===== config.mk =====
export PLATFORM = ihp-sg13g2
export DESIGN_NAME = nabp_processing_scan_controller
export DESIGN_NICKNAME = d
export VERILOG_FILES = /design/src/rtl/nabp_processing_scan_controller.sv
export SDC_FILE = /design/constraint.sdc
export NUM_CORES = 1
export LEC_CHECK = 0
export BUFFER_PORTS_ARGS = -buffer_cell sg13g2_buf_2
export CAP_MARGIN = 20
export CORE_UTILIZATION = 46
export CTS_BUF_LIST = sg13g2_buf_16
export CTS_CLUSTER_SIZE = 6
export DETAILED_ROUTE_END_ITERATION = 12
export PLACE_DENSITY = 0.75
export SLEW_MARGIN = 25
export SYNTH_ARGS = -nofsm -noshare
export SYNTH_HDL_FRONTEND = slang
export SYNTH_SLANG_ARGS = --single-unit

===== constraint.sdc =====
create_clock -name clk -period 1.25 [get_ports clk]
set_clock_uncertainty 0.05 [all_clocks]
set_input_delay 0.0625 -clock clk [delete_from_list [all_inputs] [get_ports clk]]
set_output_delay 0.0625 -clock clk [all_outputs]
set_load 0.02 [all_outputs]

===== src/rtl/nabp_processing_scan_controller.sv =====
// -----------------------------------------------------------------------------
// nabp_processing_scan_controller
//
// Sequences the processing swappables for one projection angle at a time.
// An angle is accepted from the host over a valid/ready handshake. Every line
// iteration of the partition is then walked in turn:
//   1. wait for the filtered RAM swappable to report line_ready,
//   2. pulse pe_kick for one cycle,
//   3. drive pe_en and the scan iterator for exactly pImageSize enabled cycles.
// The scan mode and direction are derived from the angle when it is accepted.
//
// Ports:
//   clk, reset_n            clock, asynchronous active-low reset
//   hs_angle_valid/_ready   host angle handshake
//   hs_angle                angle in whole degrees
//   line_ready              filtered RAM holds data for the current line
//   pe_stall                downstream back-pressure, holds the scan
//   tt_angle                latched angle
//   tt_line_itr             current line iteration
//   tt_scan_itr             current scan position
//   tt_scan_mode            0 = x scan, 1 = y scan
//   tt_scan_dir             1 = ascending, 0 = descending
//   pe_kick                 one-cycle start pulse per line
//   pe_en                   scan step valid
//   busy, done              angle in progress / one-cycle completion pulse
//   perf_stall_cnt          stall-cycle counter
//
// Optional feature macro: NABP_SCAN_PERF_COUNT_EN
//   Defined   - perf_stall_cnt counts WAIT_LINE cycles with line_ready low
//               plus SCAN cycles with pe_stall high. Cleared on accept,
//               saturating, held after done.
//   Undefined - perf_stall_cnt is tied to zero.
// -----------------------------------------------------------------------------
module nabp_processing_scan_controller #(
    parameter int pImageSize           = 128,
    parameter int pImageSizeLength     = 7,
    parameter int pPartitionSize       = 16,
    parameter int pPartitionSizeLength = 4,
    parameter int pAngleLength         = 8,
    parameter int pAngle45             = 45,
    parameter int pAngle90             = 90,
    parameter int pAngle135            = 135
) (
    input  logic                            clk,
    input  logic                            reset_n,
    input  logic                            hs_angle_valid,
    input  logic [pAngleLength-1:0]         hs_angle,
    output logic                            hs_angle_ready,
    input  logic                            line_ready,
    input  logic                            pe_stall,
    output logic [pAngleLength-1:0]         tt_angle,
    output logic [pPartitionSizeLength-1:0] tt_line_itr,
    output logic [pImageSizeLength-1:0]     tt_scan_itr,
    output logic                            tt_scan_mode,
    output logic                            tt_scan_dir,
    output logic                            pe_kick,
    output logic                            pe_en,
    output logic                            busy,
    output logic                            done,
    output logic [31:0]                     perf_stall_cnt
);

    localparam logic [2:0] S_IDLE      = 3'd0;
    localparam logic [2:0] S_WAIT_LINE = 3'd1;
    localparam logic [2:0] S_KICK      = 3'd2;
    localparam logic [2:0] S_SCAN      = 3'd3;
    localparam logic [2:0] S_NEXT_LINE = 3'd4;
    localparam logic [2:0] S_DONE      = 3'd5;

    // Remaining-step counter needs one extra bit to hold pImageSize itself.
    localparam int CW = pImageSizeLength + 1;

    localparam logic [pAngleLength-1:0]         ANGLE_45   = pAngleLength'(pAngle45);
    localparam logic [pAngleLength-1:0]         ANGLE_90   = pAngleLength'(pAngle90);
    localparam logic [pAngleLength-1:0]         ANGLE_135  = pAngleLength'(pAngle135);
    localparam logic [pPartitionSizeLength-1:0] LINE_FIRST = pPartitionSizeLength'(0);
    localparam logic [pPartitionSizeLength-1:0] LINE_LAST  = pPartitionSizeLength'(pPartitionSize - 1);
    localparam logic [pPartitionSizeLength-1:0] LINE_ONE   = pPartitionSizeLength'(1);
    localparam logic [pImageSizeLength-1:0]     SCAN_LOW   = pImageSizeLength'(0);
    localparam logic [pImageSizeLength-1:0]     SCAN_HIGH  = pImageSizeLength'(pImageSize - 1);
    localparam logic [pImageSizeLength-1:0]     SCAN_ONE   = pImageSizeLength'(1);
    localparam logic [CW-1:0]                   REM_FULL   = CW'(pImageSize);
    localparam logic [CW-1:0]                   REM_ONE    = CW'(1);

    logic [2:0]                      state_q, state_d;
    logic [pAngleLength-1:0]         angle_q, angle_d;
    logic [pPartitionSizeLength-1:0] line_q, line_d;
    logic [pImageSizeLength-1:0]     scan_q, scan_d;
    logic [CW-1:0]                   rem_q, rem_d;
    logic                            mode_q, mode_d;
    logic                            dir_q, dir_d;
    logic                            ready_q, busy_q, kick_q, done_q;
    logic                            accept_s;

    assign accept_s = (state_q == S_IDLE) && hs_angle_valid && ready_q;

    // Next-state and datapath decode for the scan sequencer.
    always_comb begin
        state_d = state_q;
        angle_d = angle_q;
        line_d  = line_q;
        scan_d  = scan_q;
        rem_d   = rem_q;
        mode_d  = mode_q;
        dir_d   = dir_q;
        case (state_q)
            S_IDLE: begin
                if (accept_s) begin
                    angle_d = hs_angle;
                    mode_d  = (hs_angle >= ANGLE_45) && (hs_angle < ANGLE_135);
                    dir_d   = (hs_angle < ANGLE_90);
                    line_d  = LINE_FIRST;
                    state_d = S_WAIT_LINE;
                end else begin
                    state_d = S_IDLE;
                end
            end
            S_WAIT_LINE: begin
                if (line_ready) begin
                    state_d = S_KICK;
                end else begin
                    state_d = S_WAIT_LINE;
                end
            end
            S_KICK: begin
                scan_d  = dir_q ? SCAN_LOW : SCAN_HIGH;
                rem_d   = REM_FULL;
                state_d = S_SCAN;
            end
            S_SCAN: begin
                if (!pe_stall) begin
                    rem_d = rem_q - REM_ONE;
                    // The final step leaves the iterator on its last value so
                    // it never leaves the 0..pImageSize-1 range.
                    if (rem_q == REM_ONE) begin
                        state_d = S_NEXT_LINE;
                    end else begin
                        scan_d = dir_q ? (scan_q + SCAN_ONE) : (scan_q - SCAN_ONE);
                    end
                end else begin
                    state_d = S_SCAN;
                end
            end
            S_NEXT_LINE: begin
                if (line_q == LINE_LAST) begin
                    state_d = S_DONE;
                end else begin
                    line_d  = line_q + LINE_ONE;
                    state_d = S_WAIT_LINE;
                end
            end
            S_DONE: begin
                state_d = S_IDLE;
            end
            default: begin
                state_d = S_IDLE;
            end
        endcase
    end

    // Sequencer state and registered status outputs decoded from the next state.
    always_ff @(posedge clk or negedge reset_n) begin
        if (!reset_n) begin
            state_q <= S_IDLE;
            angle_q <= {pAngleLength{1'b0}};
            line_q  <= {pPartitionSizeLength{1'b0}};
            scan_q  <= {pImageSizeLength{1'b0}};
            rem_q   <= {CW{1'b0}};
            mode_q  <= 1'b0;
            dir_q   <= 1'b0;
            ready_q <= 1'b0;
            busy_q  <= 1'b0;
            kick_q  <= 1'b0;
            done_q  <= 1'b0;
        end else begin
            state_q <= state_d;
            angle_q <= angle_d;
            line_q  <= line_d;
            scan_q  <= scan_d;
            rem_q   <= rem_d;
            mode_q  <= mode_d;
            dir_q   <= dir_d;
            ready_q <= (state_d == S_IDLE);
            busy_q  <= (state_d == S_WAIT_LINE) || (state_d == S_KICK) ||
                       (state_d == S_SCAN) || (state_d == S_NEXT_LINE);
            kick_q  <= (state_d == S_KICK);
            done_q  <= (state_d == S_DONE);
        end
    end

    // pe_en must react to pe_stall in the same cycle, so it is not registered.
    assign pe_en          = (state_q == S_SCAN) && !pe_stall;
    assign hs_angle_ready = ready_q;
    assign busy           = busy_q;
    assign done           = done_q;
    assign pe_kick        = kick_q;
    assign tt_angle       = angle_q;
    assign tt_line_itr    = line_q;
    assign tt_scan_itr    = scan_q;
    assign tt_scan_mode   = mode_q;
    assign tt_scan_dir    = dir_q;

`ifdef NABP_SCAN_PERF_COUNT_EN
    logic [31:0] perf_q, perf_d;
    logic        stall_cycle_s;

    assign stall_cycle_s = ((state_q == S_WAIT_LINE) && !line_ready) ||
                           ((state_q == S_SCAN) && pe_stall);

    // Stall counter: cleared on accept, saturating, otherwise held.
    always_comb begin
        perf_d = perf_q;
        if (accept_s) begin
            perf_d = 32'd0;
        end else if (stall_cycle_s && (perf_q != 32'hFFFF_FFFF)) begin
            perf_d = perf_q + 32'd1;
        end else begin
            perf_d = perf_q;
        end
    end

    // Stall counter register.
    always_ff @(posedge clk or negedge reset_n) begin
        if (!reset_n) begin
            perf_q <= 32'd0;
        end else begin
            perf_q <= perf_d;
        end
    end

    assign perf_stall_cnt = perf_q;
`else
    assign perf_stall_cnt = 32'd0;
`endif

endmodule


==> out/qor.yml, run 1 <==
power_and_ir_drop:
  power.switching_mw: 1.477
  p_comb_share_pct: 28.4
  seq_power_share_pct: 43.3
  p_per_area_nw_per_um2: 1069
  p_total_mw: 5.138
  ir_drop_mv: 8.471
  p_leak_nw: 221.3
  p_int_mw: 3.662
  p_sw_share_pct: 28.74
  pwr-share-clk_pct: 28.4
setup_path:
  rrSetupSlack_ns: 0.02
  critPathBufInv: 2
  arrival_ns: 1.22
  slowest_stage: "nand4_1"
  critPathTopFamily: "simple AND/OR/NAND/NOR gates"
  start_kind: "flop"
  worst_setup_path_end_kind: "flop"
  r2r_end: "tt_scan_itr[1]$_DFFE_PN0P_"
  worst_ep_required_time_ns: 1.24
  slowest_delay_ns: 0.19
  worst-r2r-cell-count: 7
  rr_startpoint: "rem_q[3]$_DFFE_PN0P_"
  critical_path.max_fanout: 6
  critPathKind: "flop to flop"
  cp_cell_sequence: "nor4_2 > nand4_1 > buf_2 > a21oi_2 > buf_1 > a21oi_1 > nor2_1"
clocking:
  clk_latency_ns: 0.16
  htreeDepth: 3
  clk_pin_slew_worst_paths_ns: 0.02
  cts_root_buf: "buf_16"
  cts_tree: "done"
  postCtsHoldBufs: 0
  clock_sinks: 36
  clockBufferDepth: 2
  cts_buffers: 9
routing:
  wl_metal2_um: 4274
  viasPerCell: 5.722
  wl_metal3_um: 3375
  ant_nets: 0
  wl_per_cell_um: 23.62
  drt_iter0_drc: 97
  wl_um: 7819
  num_vias: 1894
  dr.pass1.iters: 4
  top_layer: "Metal4"
  metal4_length_um: 169
  drcViolationCount: 0
cells_and_area:
  fin_util_pct: 60.64
  postLayoutCellArea_um2: 4808
  layout-drive-gt1-share_pct: 18.43
  diodes: 0
  syn_to_final_growth_pct: 24.41
  fillCellCount: 439
  layout.cells.non_filler: 331
  nNetsFinal: 342
floorplan:
  ios: 71
  well_tap_count: 0
  initial_core_util_pct: 48.74
  die_h_um: 126.7
  die_area_um2: 16040
  core_um2: 7929
  row_count: 23
  die_x_um: 126.7
worst_hold_path:
  hold_path.class: "input port to flop"
  worst_hold_path.num_cells: 3
  holdPathEnd: "pe_kick$_DFF_PN0_"
  min-delay-start: "line_ready"
sta:
  setup_ws_ns: 0.01947
  fmax_mhz: 812.7
  slew_headroom_pct: 90.08
  slew_viol_final: 0
  worstMarginPinSlew_ns: 0.2486
  drv_fanout: 0
  timing.final.crit_share_pct: 98.44
  min_period_ns: 1.231
  rsz0062_at_grt: "true"
  fin_tns_setup_ns: 0
  hold_ws_ns: 0.03802
  finalHoldViolCount: 0
  setup_viol: 0
flow_run:
  drv_cap: 0
synthesis:
  synth_ff_type: "dfrbpq_1"
  yosys-top-cells-count: "buf_1 (39), dfrbpq_1 (36), o21ai_1 (27), nor2_1 (21), a21oi_1 (15)"
  synth_most_common_cell: "buf_1"
  syn_area_um2: 3865
  synth_top_area_cell: "dfrbpq_1"
  ys_ff_latch: 36
  ys_types: 34
  syn_avg_cell_area_um2: 15.22
  post-synth-top-area-fraction_pct: 45.64
  synthesis.instances: 254
  netlist_top_cells_area: "dfrbpq_1 (46%), buf_1 (7.3%), o21ai_1 (6.3%), mux2_1 (4.7%), nor2_1 (3.9%)"
  ys.warnings.count: 1
  ys_seq_area_share_pct: 45.64
placement:
  portBuffers: 38
  pre_cts_ws_ns: 0.05596
  place_area_um2: 4322
  place_inst: 313
  dp_hpwl_um: 5961
  routabilityCongestion: 0.5377
grt:
  grt_overflow: 0
  grt_pass1_vias: 1949
  grt_max_degree: 9
  track_usage_pct: 6.832
  antenna_found_initial: 0
  grt_pass1_wl_um: 12090
outcome:
  status: "completed"
[power by group through the flow]
stage	registers [mW]	clock network, mW	logic [mW]
2_1_floorplan	2.30	0	0.882
3_3_place_gp	2.22	0	1.36
6_report	2.22	1.46	1.46
3_5_place_dp	2.22	0	1.39
5_1_grt	2.26	1.51	1.62
4_1_cts	2.22	1.47	1.40
[cell usage in the layout, fill, tap and decap left out, drive strengths merged, types with 7 or more instances in the layout]
master	Yosys	layout
buf	44	86
dfrbpq	36	36
tielo	1	32
o21ai	27	27
nor2	21	21
inv	12	16
a21oi	16	16
nand2	13	13
mux2	10	10
nor4	10	10
nor3	8	8
nand3	7	7
[final cells by class]
class / count / area (um^2) / share of cell area, %
sequential: 36 / 1767 / 36.75
multi-input combinational: 161 / 1682 / 34.98
timing repair buffer: 77 / 631.4 / 13.13
clock inverter: 4 / 21.77 / 0.4528
tie: 32 / 232.2 / 4.830
inverter: 12 / 65.32 / 1.358
clock buffer: 9 / 408.2 / 8.491
[per-layer routing]
layer / vias up / GRT usage [%]
Metal2: 840 / 17.54
Metal4: 0 / 0
Metal5: - / 0
Metal3: 46 / 10.61
Metal1: 1008 / -
[worst reg2reg max path, stage by stage (launching register included)]
cell      delay (ns)
dfrbpq_2        0.18
nor4_2          0.16
nand4_1         0.19
buf_2           0.13
a21oi_2         0.15
buf_1           0.12
a21oi_1         0.05
nor2_1          0.07
[repair_timing]
| item | CTS | global route |
|---|---|---|
| setup buffers | 0 | 5 |
| endpoints found under the setup margin | 0 | 5 |
| gates resized for setup | 0 | 8 |
[cell families (layout without fill, tap and decap cells)]
logic type	after synthesis	after routing	share of synthesized area (%)
AND/OR/NAND/NOR	92	92	23.01
AO/OA/AOI/OAI	56	56	14.36
buffers and inverters	56	102	10.99
flip-flops	36	36	45.64
multiplexers	10	10	4.695
XOR/XNOR	3	3	1.127
other	1	32	0.1878
[registers in the layout, indices dropped and copies added (netlist names)]
name and count:
state_q 3, tt_line_itr 4, done 1, hs_angle_ready 1, busy 1, tt_scan_itr 7, tt_scan_mode 1, rem_q 8
tt_angle 8, tt_scan_dir 1, pe_kick 1
[worst max path at each step]
stage                                    start                          to  cells past startpoint
final                     rem_q[3]$_DFFE_PN0P_  tt_scan_itr[1]$_DFFE_PN0P_                      7
after global routing      rem_q[3]$_DFFE_PN0P_  tt_scan_itr[1]$_DFFE_PN0P_                      7
after CTS                 rem_q[2]$_DFFE_PN0P_  tt_scan_itr[3]$_DFFE_PN0P_                      6
after detailed placement  rem_q[2]$_DFFE_PN0P_  tt_scan_itr[3]$_DFFE_PN0P_                      6
after global placement    rem_q[2]$_DFFE_PN0P_  tt_scan_itr[3]$_DFFE_PN0P_                      6
after floorplan           rem_q[3]$_DFFE_PN0P_  tt_scan_itr[3]$_DFFE_PN0P_                      6
Power figures use the tool's default switching activity.
==> inputs of run 2 (changes only) <==
Settings changed: RECOVER_POWER from default to 50.
==> out/qor.yml, run 2 (synthesis results as in run 1) <==
outcome:
  status: "completed"
setup_path:
  worst_setup_path_end_kind: "flop"
  worst_ep_required_time_ns: 1.24  # about the same
  start_kind: "flop"
  arrival_ns: 1.22  # about the same
  slowest_delay_ns: 0.19  # about the same
  cp_cell_sequence: "nor4_2 > nand4_1 > buf_2 > a21oi_2 > buf_1 > a21oi_1 > nor2_1"
  slowest_stage: "nand4_1"
  setup.worst_path.start: "rem_q[4]$_DFFE_PN0P_"
  critPathTopFamily: "simple AND/OR/NAND/NOR gates"
  worst-r2r-cell-count: 7  # unchanged
  critPathBufInv: 2  # unchanged
  path_depth: 7  # unchanged
  critical_path.max_fanout: 6  # unchanged
  rr_startpoint: "rem_q[4]$_DFFE_PN0P_"
  critPathKind: "flop to flop"
sta:
  slew_viol_final: 0  # unchanged
  finalHoldViolCount: 0  # unchanged
  slew_headroom_pct: 90.08  # about the same
  min_period_ns: 1.230  # -0.001022 ns
  setup_viol: 0  # unchanged
  fin_tns_setup_ns: 0  # unchanged
  fmax_mhz: 813.3  # about the same
  drv_fanout: 0  # unchanged
  rsz0062_at_grt: "true"
  worstMarginPinSlew_ns: 0.2488  # +0.0001674 ns
  timing.final.crit_share_pct: 98.36  # about the same
floorplan:
  well_tap_count: 0  # unchanged
  core_um2: 7929  # unchanged
  die_area_um2: 16040  # unchanged
  die_h_um: 126.7  # unchanged
  die_x_um: 126.7  # unchanged
  ios: 71  # unchanged
  row_count: 23  # unchanged
  initial_core_util_pct: 48.74  # unchanged
cells_and_area:
  diodes: 0  # unchanged
  mostFrequentLayoutCells: "buf_1 (47), dfrbpq_1 (34), tielo (32)"
  seqCellArea_um2: 1767  # unchanged
  multi_input_area_um2: 1682  # unchanged
  fillCellCount: 443  # +0.91%
  fin_util_pct: 60.41  # -0.23 points
  nNetsFinal: 342  # unchanged
  final_common_cell: "buf_1"
  layout-drive-gt1-share_pct: 15.41  # -3.0 points
  syn_to_final_growth_pct: 23.94
placement:
  dp_hpwl_um: 5961  # unchanged
  routabilityCongestion: 0.5377  # unchanged
  portBuffers: 38  # unchanged
clocking:
  clockBufferDepth: 2  # unchanged
  clk_latency_ns: 0.16  # about the same
  clk_pin_slew_worst_paths_ns: 0.02  # about the same
  cts_buffers: 9  # unchanged
  clock_sinks: 36  # unchanged
  postCtsHoldBufs: 0  # unchanged
  cts_root_buf: "buf_16"
  htreeDepth: 3  # unchanged
  cts_tree: "done"
routing:
  drt_iter0_drc: 91  # -6.2%
  ant_nets: 0  # unchanged
  dr.pass1.iters: 4  # unchanged
  drcViolationCount: 0  # unchanged
  viasPerCell: 5.725  # about the same
  wl_per_cell_um: 23.56  # -0.24%
  wl_um: 7800  # -0.24%
  num_vias: 1895  # +0.053%
grt:
  track_usage_pct: 6.832  # unchanged
  grt_pass1_wl_um: 12090  # unchanged
  antenna_found_initial: 0  # unchanged
  grt_overflow: 0  # unchanged
  grt_max_degree: 9  # unchanged
  grt_pass1_vias: 1949  # unchanged
power_and_ir_drop:
  p_leak_nw: 220.9  # -0.18%
  p_per_area_nw_per_um2: 1070  # +0.16%
  p_total_mw: 5.127  # -0.22%
  ir_drop_mv: 8.504  # +0.39%
worst_hold_path:
  hold_path.class: "input port to flop"
  worst_hold_path.num_cells: 3  # unchanged
  min-delay-start: "line_ready"
flow_run:
  drv_cap: 0  # unchanged
-- run 2: cell count changes in the layout (fill, tap and decap cells not counted) --
cell and change:
buf_1 +10, buf_2 -10
-- run 2: timing repair --
action                                 CTS  global route
gates resized for setup                  0             8
setup buffers                            0             5
endpoints found under the hold margin    0             0
setup endpoints to repair                0             5
-- run 2: metrics by stage --
stage	hold slack, ns	setup WS (ns)	instance area, um^2	cells
after floorplan	0.1095	0.06245	4090	285
after global placement	0.1992	0.09344	4322	313
after detailed placement	0.2070	0.05596	4322	313
after CTS	0.03091	0.03700	4752	326
after global routing	0.03259	-0.03092	4790	331
final	0.03834	0.02050	4790	331
-- run 2: final timing paths --
path                                                   end  slack [ns]
worst max-delay path            tt_scan_itr[1]$_DFFE_PN0P_        0.02
worst min register to register  tt_line_itr[3]$_DFFE_PN0P_        0.25
min in group asynchronous             state_q[0]$_DFF_PN0_        0.15
worst max register to register  tt_scan_itr[1]$_DFFE_PN0P_        0.02
worst min-delay path                     pe_kick$_DFF_PN0_        0.04
max in group asynchronous          tt_scan_dir$_DFFE_PN0P_        0.68
-- run 2: where the power goes --
part	total (mW)	switching [mW]	internal [mW]
Clock	1.46	0.403	1.05
Sequential	2.22	0.203	2.02
Combinational	1.45	0.867	0.581
-- run 2: metal layers --
layer,track usage (%),wire length [um]
Metal5,0,0
Metal3,10.61,3384
Metal4,0,169
Metal2,17.54,4246
-- run 2: worst reg2reg max path, stage delays in order (launching register included) --
cell and delay, ns:
dfrbpq_1 0.18, nor4_2 0.17, nand4_1 0.19, buf_2 0.13
a21oi_2 0.15, buf_1 0.12, a21oi_1 0.05, nor2_1 0.07
-- run 2: area by class of cell --
type                    instances  share of cell area [%]
tie cells                      32                   4.848
flip-flops and latches         36                   36.89
inverters                      12                   1.364
clock inverters                 4                  0.4545
repair buffers                 77                   12.80
multi-input cells             161                   35.11
clock buffers                   9                   8.523
==> inputs of run 3 (changes only) <==
Settings changed: GPL_TIMING_DRIVEN from default to 0.
==> out/qor.yml, run 3 (synthesis results as in run 1) <==
outcome:
  status: "completed"
routing:
  wl_per_cell_um: 21.81  # -7.5%
  ant_nets: 0  # unchanged
  num_vias: 2025  # +6.9%
  drt_iter0_drc: 86  # -5.5%
  drcViolationCount: 0  # unchanged
  wl_um: 8113  # +4.0%
  viasPerCell: 5.444  # -4.9%
  dr.pass1.iters: 4  # unchanged
clocking:
  postCtsHoldBufs: 0  # unchanged
  clock_sinks: 36  # unchanged
  clockBufferDepth: 2  # unchanged
  cts_root_buf: "buf_16"
  clk_latency_ns: 0.16  # about the same
  cts_tree: "done"
  htreeDepth: 3  # unchanged
  clk_pin_slew_worst_paths_ns: 0.02  # about the same
  cts_buffers: 9  # unchanged
grt:
  track_usage_pct: 6.864  # +0.032 points
  grt_overflow: 0  # unchanged
  antenna_found_initial: 0  # unchanged
  grt_pass1_wl_um: 12180  # +0.72%
  grt_max_degree: 9  # unchanged
  grt_pass1_vias: 1974  # +1.3%
sta:
  slew_headroom_pct: 90.30  # +0.23 points
  finalHoldViolCount: 0  # unchanged
  fmax_mhz: 805.5  # -0.97%
  drv_fanout: 0  # unchanged
  setup_viol: 0  # unchanged
  worstMarginPinSlew_ns: 0.2431  # -0.005669 ns
  min_period_ns: 1.242  # +0.01201 ns
  rsz0062_at_grt: "true"
  timing.final.crit_share_pct: 99.32  # +0.96 points
  hold_ws_ns: 0.03900  # +0.0006638 ns
  setup_ws_ns: 0.008490  # -0.01201 ns
  slew_viol_final: 0  # unchanged
setup_path:
  rr_startpoint: "rem_q[2]$_DFFE_PN0P_"
  arrival_ns: 1.23  # about the same
  r2r_end: "rem_q[6]$_DFFE_PN0P_"
  critical_path.max_fanout: 4  # -2
  setup.worst_path.start: "rem_q[2]$_DFFE_PN0P_"
  worst_ep_required_time_ns: 1.24  # about the same
  start_kind: "flop"
  critPathKind: "flop to flop"
  worst_setup_path_end_kind: "flop"
  worst-r2r-cell-count: 9  # +2
  critPathCapture: "rem_q[6]$_DFFE_PN0P_"
  rrSetupSlack_ns: 0.008  # about the same
power_and_ir_drop:
  p_per_area_nw_per_um2: 1015  # -5.2%
  p_comb_share_pct: 30.2  # +1.9 points
  ir_drop_mv: 10.68  # +26%
  p_sw_share_pct: 28.77  # about the same
  power.switching_mw: 1.512  # +2.6%
  seq_power_share_pct: 42.3  # -1.0 points
  p_int_mw: 3.745  # +2.5%
  pwr-share-clk_pct: 27.5  # -0.9 points
  p_leak_nw: 204.5  # -7.4%
worst_hold_path:
  min-delay-start: "line_ready"
  hold_path.class: "input port to flop"
cells_and_area:
  final_common_cell: "buf_1"
  fin_util_pct: 65.35  # +4.9 points
  nNetsFinal: 383  # +12%
  mostFrequentLayoutCells: "buf_1 (91), dfrbpq_1 (33), tielo (32)"
  syn_to_final_growth_pct: 34.08
  diodes: 0  # unchanged
  layout-drive-gt1-share_pct: 15.05  # -0.35 points
floorplan:
  initial_core_util_pct: 48.74  # unchanged
  core_um2: 7929  # unchanged
  well_tap_count: 0  # unchanged
  die_area_um2: 16040  # unchanged
  die_x_um: 126.7  # unchanged
  ios: 71  # unchanged
  die_h_um: 126.7  # unchanged
  row_count: 23  # unchanged
placement:
  routabilityCongestion: 0.5371  # -0.11%
  pre_cts_ws_ns: -0.08113  # -0.1371 ns
  portBuffers: 38  # unchanged
  dp_hpwl_um: 6080  # +2.0%
flow_run:
  drv_cap: 0  # unchanged
[run 3: cell count changes in the layout (fill, tap and decap cells not counted), sizes merged]
cell  delta
buf     +41
[run 3: worst min path at each step]
stage | depth (start not counted) | end
after CTS | 3 | pe_kick$_DFF_PN0_
after global placement | 3 | pe_kick$_DFF_PN0_
final | 3 | pe_kick$_DFF_PN0_
after global routing | 2 | tt_angle[0]$_DFFE_PN0P_
after floorplan | 0 | busy$_DFF_PN0_
after detailed placement | 3 | pe_kick$_DFF_PN0_
[run 3: per-layer routing]
metal / up-vias / global-route usage [%] / wire length [um]
Metal1: 1089 / - / -
Metal2: 899 / 17.33 / 4526
Metal3: 37 / 10.88 / 3399
Metal4: 0 / 0 / 187
Metal5: - / 0 / 0
[run 3: power groups by stage]
stage	Combinational, mW	Clock (mW)	Sequential [mW]
floorplan	0.882	0	2.30
global placement	1.33	0	2.23
detailed placement	1.43	0	2.22
CTS	1.45	1.46	2.22
global route	1.76	1.51	2.26
finish	1.59	1.45	2.22
[run 3: timing repair]
item / 4_1_cts / 5_1_grt
gates resized for setup: 8 / 15
pin swaps: 2 / 8
setup buffers: 2 / 17
endpoints found under the setup margin: 13 / 19
[run 3: stage by stage]
stage          total power, mW  TNS [ns]  cells  area (um^2)
2_1_floorplan            3.185         0    285         4090
3_3_place_gp             3.557  -0.06722    323         4434
3_5_place_dp             3.646   -0.6550    340         4558
4_1_cts                  5.133         0    355         5030
5_1_grt                  5.522   -0.7189    372         5182
6_report                 5.258         0    372         5182
[run 3: final cells by class]
| cell class | instances | area (um^2) |
|---|---|---|
| multi-input cells | 161 | 1729 |
| clock inverters | 4 | 21.77 |
| fillers | 413 | 2747 |
| plain buffers | 44 | 368.3 |
| clock buffers | 9 | 408.2 |
| inverters | 12 | 65.32 |
| flip-flops and latches | 36 | 1769 |
| tie cells | 32 | 232.2 |
| repair buffers | 74 | 587.9 |
[run 3: worst max-delay path, stage by stage, from the launching register on]
cell and delay (ns):
dfrbpq_1 0.20, nor4_2 0.16, buf_1 0.11, buf_1 0.07, buf_1 0.07, nand3_1 0.15
buf_1 0.11, nor2_2 0.06, xnor2_1 0.10, nor2_1 0.04
